$ cat src/rtl/execute_stage_if.sv
// Signal bundle between the D/E register, the execute stage and the E/M boundary.
interface execute_stage_if #(
  parameter int unsigned WORD_SIZE = 32
);
  logic                 valid_in;
  logic [1:0]           instruction_type_in;
  logic [WORD_SIZE-1:0] pc_in;
  logic [6:0]           opcode_in;
  logic [6:0]           funct7_in;
  logic [2:0]           funct3_in;
  logic [WORD_SIZE-1:0] s1_in;
  logic [WORD_SIZE-1:0] s2_in;
  logic [WORD_SIZE-1:0] immediate_in;
  logic                 stall_in;
  logic                 stall_out;
  logic                 valid_out;
  logic [1:0]           instruction_type_out;
  logic [WORD_SIZE-1:0] pc_out;
  logic [2:0]           funct3_out;
  logic [WORD_SIZE-1:0] s2_out;
  logic [WORD_SIZE-1:0] result_out;

  modport master (
    output valid_in, instruction_type_in, pc_in, opcode_in, funct7_in,
           funct3_in, s1_in, s2_in, immediate_in, stall_in,
    input  stall_out, valid_out, instruction_type_out, pc_out, funct3_out,
           s2_out, result_out
  );

  modport slave (
    input  valid_in, instruction_type_in, pc_in, opcode_in, funct7_in,
           funct3_in, s1_in, s2_in, immediate_in, stall_in,
    output stall_out, valid_out, instruction_type_out, pc_out, funct3_out,
           s2_out, result_out
  );
endinterface

$ cat src/rtl/execute_stage.sv
// RISC-V execute stage: single-cycle ALU plus a multi-cycle MUL that stalls D/E,
// with results registered into the E/M boundary.
module execute_stage #(
  parameter int unsigned WORD_SIZE   = 32,
  parameter int unsigned MUL_LATENCY = 4   // must be >= 2
) (
  input logic            clk,
  input logic            reset,
  execute_stage_if.slave bus
);
  localparam logic [6:0]       OPCODE_ALU     = 7'b0110011;
  localparam logic [6:0]       OPCODE_ALU_IMM = 7'b0010011;
  localparam logic [6:0]       MUL_FUNCT7     = 7'b0000001;
  localparam logic [6:0]       ALT_FUNCT7     = 7'b0100000;
  localparam int unsigned      SHW            = $clog2(WORD_SIZE);
  localparam int unsigned      CNT_W          = $clog2(MUL_LATENCY);
  localparam logic [CNT_W-1:0] CNT_LOAD       = CNT_W'(MUL_LATENCY - 1);

  typedef enum logic {IDLE, MUL_BUSY} state_t;

  state_t               state, state_next;
  logic [CNT_W-1:0]     count, count_next;
  logic                 capture;
  logic                 fsm_block;
  logic                 mul_done;

  logic                 is_alu, is_alu_imm, is_mul, alt;
  logic [WORD_SIZE-1:0] op_b;
  logic [SHW-1:0]       shamt;
  logic [WORD_SIZE-1:0] alu_result;
  logic [WORD_SIZE-1:0] mul_a, mul_b, product;

  logic                 valid_q;
  logic [1:0]           itype_q;
  logic [WORD_SIZE-1:0] pc_q, s2_q, result_q;
  logic [2:0]           funct3_q;

  always_comb begin
    is_alu     = (bus.opcode_in == OPCODE_ALU);
    is_alu_imm = (bus.opcode_in == OPCODE_ALU_IMM);
    is_mul     = is_alu && (bus.funct7_in == MUL_FUNCT7);
    alt        = (bus.funct7_in == ALT_FUNCT7);
    op_b       = is_alu_imm ? bus.immediate_in : bus.s2_in;
    shamt      = op_b[SHW-1:0];
    alu_result = '0;
    if (is_alu || is_alu_imm) begin
      case (bus.funct3_in)
        3'b000:  alu_result = (is_alu && alt) ? bus.s1_in - op_b : bus.s1_in + op_b;
        3'b001:  alu_result = bus.s1_in << shamt;
        3'b010:  alu_result = {{(WORD_SIZE-1){1'b0}}, $signed(bus.s1_in) < $signed(op_b)};
        3'b011:  alu_result = {{(WORD_SIZE-1){1'b0}}, bus.s1_in < op_b};
        3'b100:  alu_result = bus.s1_in ^ op_b;
        3'b101:  alu_result = alt ? $unsigned($signed(bus.s1_in) >>> shamt)
                                  : bus.s1_in >> shamt;
        3'b110:  alu_result = bus.s1_in | op_b;
        default: alu_result = bus.s1_in & op_b;
      endcase
    end
  end

  assign product = mul_a * mul_b;

  always_ff @(posedge clk) begin
    if (!reset) begin
      state <= IDLE;
      count <= '0;
      mul_a <= '0;
      mul_b <= '0;
    end else begin
      state <= state_next;
      count <= count_next;
      if (capture) begin
        mul_a <= bus.s1_in;
        mul_b <= bus.s2_in;
      end
    end
  end

  // The busy count runs regardless of stall_in; only completion waits on downstream.
  always_comb begin
    state_next = state;
    count_next = count;
    capture    = 1'b0;
    fsm_block  = 1'b0;
    mul_done   = 1'b0;
    case (state)
      IDLE: begin
        if (bus.valid_in && is_mul) begin
          state_next = MUL_BUSY;
          count_next = CNT_LOAD;
          capture    = 1'b1;
          fsm_block  = 1'b1;
        end
      end
      MUL_BUSY: begin
        if (count != '0) begin
          count_next = count - 1'b1;
          fsm_block  = 1'b1;
        end else if (!bus.stall_in) begin
          state_next = IDLE;
          mul_done   = 1'b1;
        end else begin
          fsm_block  = 1'b1;
        end
      end
      default: state_next = IDLE;
    endcase
  end

  assign bus.stall_out = reset & (bus.stall_in | fsm_block);

  always_ff @(posedge clk) begin
    if (!reset) begin
      valid_q  <= 1'b0;
      itype_q  <= '0;
      pc_q     <= '0;
      funct3_q <= '0;
      s2_q     <= '0;
      result_q <= '0;
    end else if (!bus.stall_in) begin
      if (fsm_block) begin
        valid_q <= 1'b0;
      end else begin
        valid_q  <= bus.valid_in;
        itype_q  <= bus.instruction_type_in;
        pc_q     <= bus.pc_in;
        funct3_q <= bus.funct3_in;
        s2_q     <= bus.s2_in;
        result_q <= mul_done ? product : alu_result;
      end
    end
  end

  assign bus.valid_out            = valid_q;
  assign bus.instruction_type_out = itype_q;
  assign bus.pc_out               = pc_q;
  assign bus.funct3_out           = funct3_q;
  assign bus.s2_out               = s2_q;
  assign bus.result_out           = result_q;
endmodule

$ cat src/flat_wrapper.sv
// flat-port wrapper written by rule: the top's interface ports become plain ports
module execute_stage_flat 
#(
  parameter int unsigned WORD_SIZE   = 32,
  parameter int unsigned MUL_LATENCY = 4                  
)
  (clk, reset, bus_valid_in, bus_instruction_type_in, bus_pc_in, bus_opcode_in, bus_funct7_in, bus_funct3_in, bus_s1_in, bus_s2_in, bus_immediate_in, bus_stall_in, bus_stall_out, bus_valid_out, bus_instruction_type_out, bus_pc_out, bus_funct3_out, bus_s2_out, bus_result_out);
  execute_stage_if #(.WORD_SIZE(WORD_SIZE)) bus_i ();
  input logic clk;
  input logic reset;
  input wire logic [$bits(bus_i.valid_in)-1:0] bus_valid_in;
  input wire logic [$bits(bus_i.instruction_type_in)-1:0] bus_instruction_type_in;
  input wire logic [$bits(bus_i.pc_in)-1:0] bus_pc_in;
  input wire logic [$bits(bus_i.opcode_in)-1:0] bus_opcode_in;
  input wire logic [$bits(bus_i.funct7_in)-1:0] bus_funct7_in;
  input wire logic [$bits(bus_i.funct3_in)-1:0] bus_funct3_in;
  input wire logic [$bits(bus_i.s1_in)-1:0] bus_s1_in;
  input wire logic [$bits(bus_i.s2_in)-1:0] bus_s2_in;
  input wire logic [$bits(bus_i.immediate_in)-1:0] bus_immediate_in;
  input wire logic [$bits(bus_i.stall_in)-1:0] bus_stall_in;
  output wire logic [$bits(bus_i.stall_out)-1:0] bus_stall_out;
  output wire logic [$bits(bus_i.valid_out)-1:0] bus_valid_out;
  output wire logic [$bits(bus_i.instruction_type_out)-1:0] bus_instruction_type_out;
  output wire logic [$bits(bus_i.pc_out)-1:0] bus_pc_out;
  output wire logic [$bits(bus_i.funct3_out)-1:0] bus_funct3_out;
  output wire logic [$bits(bus_i.s2_out)-1:0] bus_s2_out;
  output wire logic [$bits(bus_i.result_out)-1:0] bus_result_out;
  assign bus_i.valid_in = bus_valid_in;
  assign bus_i.instruction_type_in = bus_instruction_type_in;
  assign bus_i.pc_in = bus_pc_in;
  assign bus_i.opcode_in = bus_opcode_in;
  assign bus_i.funct7_in = bus_funct7_in;
  assign bus_i.funct3_in = bus_funct3_in;
  assign bus_i.s1_in = bus_s1_in;
  assign bus_i.s2_in = bus_s2_in;
  assign bus_i.immediate_in = bus_immediate_in;
  assign bus_i.stall_in = bus_stall_in;
  assign bus_stall_out = bus_i.stall_out;
  assign bus_valid_out = bus_i.valid_out;
  assign bus_instruction_type_out = bus_i.instruction_type_out;
  assign bus_pc_out = bus_i.pc_out;
  assign bus_funct3_out = bus_i.funct3_out;
  assign bus_s2_out = bus_i.s2_out;
  assign bus_result_out = bus_i.result_out;
  execute_stage #(.WORD_SIZE(WORD_SIZE), .MUL_LATENCY(MUL_LATENCY)) u_core (.clk(clk), .reset(reset), .bus(bus_i));
endmodule
$ cat config.mk
export PLATFORM = asap7
export DESIGN_NAME = execute_stage_flat
export DESIGN_NICKNAME = d
export VERILOG_FILES = /design/src/rtl/execute_stage_if.sv /design/src/rtl/execute_stage.sv /design/src/flat_wrapper.sv
export SDC_FILE = /design/constraint.sdc
export NUM_CORES = 2
export LEC_CHECK = 0
export BUFFER_PORTS_ARGS = -buffer_cell BUFx2_ASAP7_75t_R
export CAP_MARGIN = 20
export CORE_MARGIN = 0.5
export CORE_UTILIZATION = 68
export CORNER = TC
export DETAILED_ROUTE_END_ITERATION = 7
export HOLD_SLACK_MARGIN = 5.0
export MAX_ROUTING_LAYER = M5
export PLACE_DENSITY = 0.93
export SKIP_CTS_REPAIR_TIMING = 1
export SLEW_MARGIN = 25
export SYNTH_ARGS = -nofsm -noshare
export SYNTH_HDL_FRONTEND = slang
export SYNTH_SLANG_ARGS = --single-unit
$ cat constraint.sdc
# times in ps, capacitances in fF
create_clock -name clk -period 1962 [get_ports clk]
set_input_delay 392.4 -clock clk [delete_from_list [all_inputs] [get_ports clk]]
set_output_delay 392.4 -clock clk [all_outputs]
set_load 5 [all_outputs]
# Word-level counts from Yosys, hierarchy flattened

Index checks and enable logic that the tools add are counted.

Register bits after elaboration: 169
Input port bits: 151
Logic and storage cells: 65
Output and inout port bits: 103

Reduce and logical (&&, ||, !) cells: 8
Equal/unequal tests: 12
$mul: 1
Muxes and demuxes: 18
Shift-type cells: 3
Order comparisons: 2
Bitwise operators: 8
Add/subtract/negate cells: 3

Operators with widths:

| kind                                                                   | number |
|---|---|
| 32-bit one-hot mux with 7 select lines                                 | 1 |
| 32-bit 2-to-1 mux                                                      | 5 |
| 32-bit less-than comparator                                            | 2 |
| 32-bit adder                                                           | 1 |
| 32-bit bitwise AND                                                     | 1 |
| 32-bit by 32-bit multiplier with 32-bit output                         | 1 |
| 32-bit bitwise OR                                                      | 1 |
| 32-bit by 5-bit left shift with 32-bit output                          | 1 |
| 32-bit by 5-bit >> shifter with 32-bit output                          | 1 |
| 32-bit by 5-bit >>> shifter with 32-bit output                         | 1 |
| 32-bit subtractor                                                      | 1 |
| 32-bit XOR                                                             | 1 |
| 7-bit by 6-bit equality test with 1-bit output (second input constant) | 2 |
| 3-bit equality test (second input constant)                            | 3 |
| 1-bit 2-to-1 mux                                                       | 8 |
| 7-bit by 1-bit equality test with 1-bit output (second input constant) | 1 |
| 7-bit by 5-bit equality test with 1-bit output (second input constant) | 1 |
| 3-bit by 2-bit equality test with 1-bit output (second input constant) | 2 |
| 2-bit 2-to-1 mux                                                       | 2 |
| 2-bit one-hot mux with 2 select lines                                  | 1 |
| 2-bit AND reduction                                                    | 2 |
| 3-bit by 1-bit equality test with 1-bit output (second input constant) | 1 |
| 1-bit logical AND                                                      | 3 |
| 3-bit logical NOT                                                      | 1 |
| other kinds (9)                                                        | 11 |

# Depth between registers and ports, before layout

Depth after elaboration: 7
Depth in mapped cells: 31
Gate-level depth less buffers: 27

# Worst setup path before layout

Ideal clock, no wire load.

Path kind: in2out
Start: in bus_opcode_in[1]
End: out bus_stall_out
Path buffers: 4
Slack: 824.5 ps
Required time: 1569.6 ps
Cell stages on the path: 12
Data arrival time: 745.1 ps
Cells stage by stage: AND2x2 -> BUFx2 -> AND4x1 -> AND2x2 -> INVx1 -> OR4x1 -> NAND2x1 -> AO21x1 -> BUFx2 -> BUFx2 -> BUFx2 -> AND2x2

Word-level cells in the longest chain between the ends: 7

RTL lines:

| element                                        | line                 | source |
|---|---|---|
| from (decl)                                    | flat_wrapper.sv:14   | `input wire logic [$bits(bus_i.opcode_in)-1:0] bus_opcode_in;` |
| 7-bit by 6-bit equality test with 1-bit output | execute_stage.sv:39  | `is_alu = (bus.opcode_in == OPCODE_ALU);` |
| 1-bit logical AND                              | execute_stage.sv:41  | `is_mul = is_alu && (bus.funct7_in == MUL_FUNCT7);` |
| 1-bit logical AND                              | execute_stage.sv:88  | `if (bus.valid_in && is_mul) begin` |
| 1-bit 2-to-1 mux                               | execute_stage.sv:88  |  |
| 1-bit one-hot mux with 2 select lines          | execute_stage.sv:86  | `case (state)` |
| 1-bit bitwise OR                               | execute_stage.sv:110 | `assign bus.stall_out = reset & (bus.stall_in \| fsm_block);` |
| 1-bit bitwise AND                              | execute_stage.sv:110 |  |
| to (decl)                                      | flat_wrapper.sv:21   | `output wire logic [$bits(bus_i.stall_out)-1:0] bus_stall_out;` |

Every way passes these cells.

# Worst setup path after layout

Start: in bus_opcode_in[6]
End: out bus_stall_out

Same word-level chain as after synthesis.

==> flow_metrics.tcl <==
set metrics [dict create \
    layout_commonest_cell "INVx1" \
    min_from "u_core.count[0]" \
    ys_seq_elements 169 \
    criticalPathCategory "input pin to primary output" \
    rsz0062_at_grt "false" \
    finalHoldViolations 0 \
    synth_fa_ha_area_frac 0.200 \
    setup_viol 0 \
    vdd_drop_max_uv 952 \
    worstReg2RegStart "u_core.mul_b[20]" \
    yosys_warnings 1 \
    htreeDepth 4 \
    grt_use_m3 0.437 \
    cts_tree "done" \
    vias 38100 \
    rr_worst_depth 23 \
    crit_end "bus_stall_out" \
    antenna_left 0 \
    cap_violations 0 \
    clockBufferDepth 2 \
    synth.cell_area_um2 463 \
    worstMarginPinSlew_ps 253 \
    io_buffers 253 \
    ioPinCount 254 \
    gr-max-usage-layer "M3" \
    place_congestion 0.817 \
    grt_start_max_net_pins 96 \
    slew_headroom 0.210 \
    critPathLaunch "bus_opcode_in[6]" \
    finalCritPeriodShare 0.635 \
    synth_xor_area_frac 0.0978 \
    dp_cells 4490 \
    grt_use_total 0.270 \
    worst_setup_path_start_kind "input pin" \
    core_um2 675 \
    drt_wl_total_um 12900 \
    diodes 0 \
    synthDominantCellAreaShare 0.176 \
    synth_comb_area_leader "simple AND/OR/NAND/NOR gates" \
    grtUsagem2 0.413 \
    synth_compound_area_frac 0.216 \
    synthFlopType "DFFHQNx1" \
    p_leak_nw 450 \
    ys_types 39 \
    syn_nets 4823 \
    yosysTopAreaCell "FAx1" \
    die-height_um 27.1 \
    wl_per_cell_um 2.84 \
    synthSimpleGateAreaFrac 0.250 \
    setup_tns_ps 0 \
    synthTopCellsByArea "FAx1 18%, NOR2x1 11%, DFFHQNx1 11%" \
    worstSetupEndpointType "primary output" \
    drc_errors 0 \
    status "complete, no violations" \
    root_buffer "BUFx8" \
    gr-total-overflow 0 \
    post_drt_via_cell_ratio 8.42 \
    slew_violations 0 \
    cts_made_buffers 17 \
    initial_core_util 0.686 \
    finClkSkew_ps 12.0 \
    fill_cells 2866 \
    ys_seq_area_frac 0.106 \
    grt_pass1_vias 35300 \
    cts.clk_slew.worst_paths_ps 17 \
    reg2reg_to "u_core.bus.result_out[31]" \
    drive_gt1_frac 0.342 \
    clock-sinks 169 \
    p_per_area_mw_per_mm2 765 \
    layout_common_cells "830 x INVx1, 585 x NOR2x1, 400 x FAx1" \
    dp_hpwl_um 9800 \
    crit_fanout 32 \
    arrival_ps 854 \
    synthArstFlopShare 0 \
    row_count 96 \
    ff2ff_setup_slack_ps 822 \
    postSynthCellCount 4272 \
    nets 4822 \
    crit_required_ps 1570 \
    die_w_um 27.1 \
    grt_pass1_wl_um 19100 \
    max_freq_ghz 0.802 \
    hold_path_class "flip-flop to flip-flop" \
    insertion_delay_ps 87 \
    floorplan.die_area_um2 734 \
    fin_crit_ps 1247 \
    m4_usage 0.0786 \
    first_pass_iters 5 \
    synthToLayoutAreaGrowth_pct 3.67 \
    drtIter0Drc 1290 \
    syn_avg_cell_area_um2 0.108 \
    stdcell_count 4525 \
]
report_power, final:
group / total, mW / internal [mW] / switching, mW / leakage, nW
clock: 0.130 / 0.0669 / 0.0631 / 12.2
sequential: 0.107 / 0.106 / 0.00121 / 38.0
combinational: 0.130 / 0.0592 / 0.0705 / 400
final cells by class:
type,count,area [um^2],share of cell area
Multi-Input combinational cell,2947,353,0.737
Sequential cell,169,49.4,0.103
Inverter,831,36.4,0.0758
Timing Repair Buffer,305,23.7,0.0494
Tap cell,241,7.03,0.0146
Clock buffer,17,5.31,0.0111
Clock inverter,15,4.64,0.00966
cell usage after synthesis (18+ instances only):
| master | number |
|---|---|
| AO32x1 | 32 |
| AO221x1 | 46 |
| FAx1 | 400 |
| OR2x2 | 165 |
| MAJx2 | 84 |
| INVx1 | 831 |
| BUFx2 | 317 |
| OA21x2 | 122 |
| DFFHQNx1 | 169 |
| OAI21x1 | 18 |
| OR4x1 | 20 |
| AND2x2 | 181 |
| AO22x1 | 32 |
| AND3x1 | 74 |
| AND5x1 | 32 |
| OR3x1 | 72 |
| AOI21x1 | 50 |
| XOR2x2 | 78 |
| NOR2x1 | 585 |
| OA211x2 | 241 |
| AO21x1 | 280 |
| AO211x2 | 19 |
| XNOR2x2 | 202 |
| NAND2x1 | 141 |
critical path, cell delays in order:
cell and delay (ps):
BUFx2 18, INVx1 81, AND4x1 80, AND2x2 45
INVx1 15, OR4x1 48, NAND2x1 25, AO21x2 71
AND2x2 38, BUFx2 27
sequential cells by signal, indices dropped and copies added, names as in the netlist:
register and count:
u_core.count 2, u_core.mul_b 32, u_core.state 1, u_core.bus.result_out 32, u_core.mul_a 32, u_core.bus.instruction_type_out 2
u_core.bus.valid_out 1, u_core.bus.pc_out 32, u_core.bus.s2_out 32, u_core.bus.funct3_out 3
how the worst min path moves through the flow:
stage / end / slack (ps) / cells past startpoint
after global placement: u_core.count[0] / 73 / 2
after floorplan: u_core.bus.result_out[18] / 65 / 2
after CTS: u_core.count[0] / 74 / 2
after detailed placement: u_core.count[0] / 74 / 2
final: u_core.count[0] / 74 / 2
after global routing: u_core.count[1] / 76 / 2
metrics by stage:
stage	hold WS (ps)	cell area [um^2]	util	power [mW]	setup slack, ps
after floorplan	64.6	463	-	0.214	825
after global placement	73.4	469	0.695	0.235	747
after detailed placement	73.9	469	0.695	0.236	737
after CTS	73.5	479	0.710	0.362	736
after global routing	75.7	480	0.711	0.371	713
final	73.9	480	0.711	0.367	715
kinds of logic (layout without fill, tap and decap cells):
logic type	after synthesis	in the layout
compound gates	884	884
xor+xnor	282	282
fa+ha+maj	484	484
buf+inv	1156	1168
flops	169	169
simple gates	1297	1297
per-layer routing:
metal,vias to the layer above,routed length (um)
M6,0,0
M5,0,964
M3,4546,6370
M7,-,0
M1,12700,-
M4,784,2420
M2,20100,3090
(Power assumes the default switching activity.)
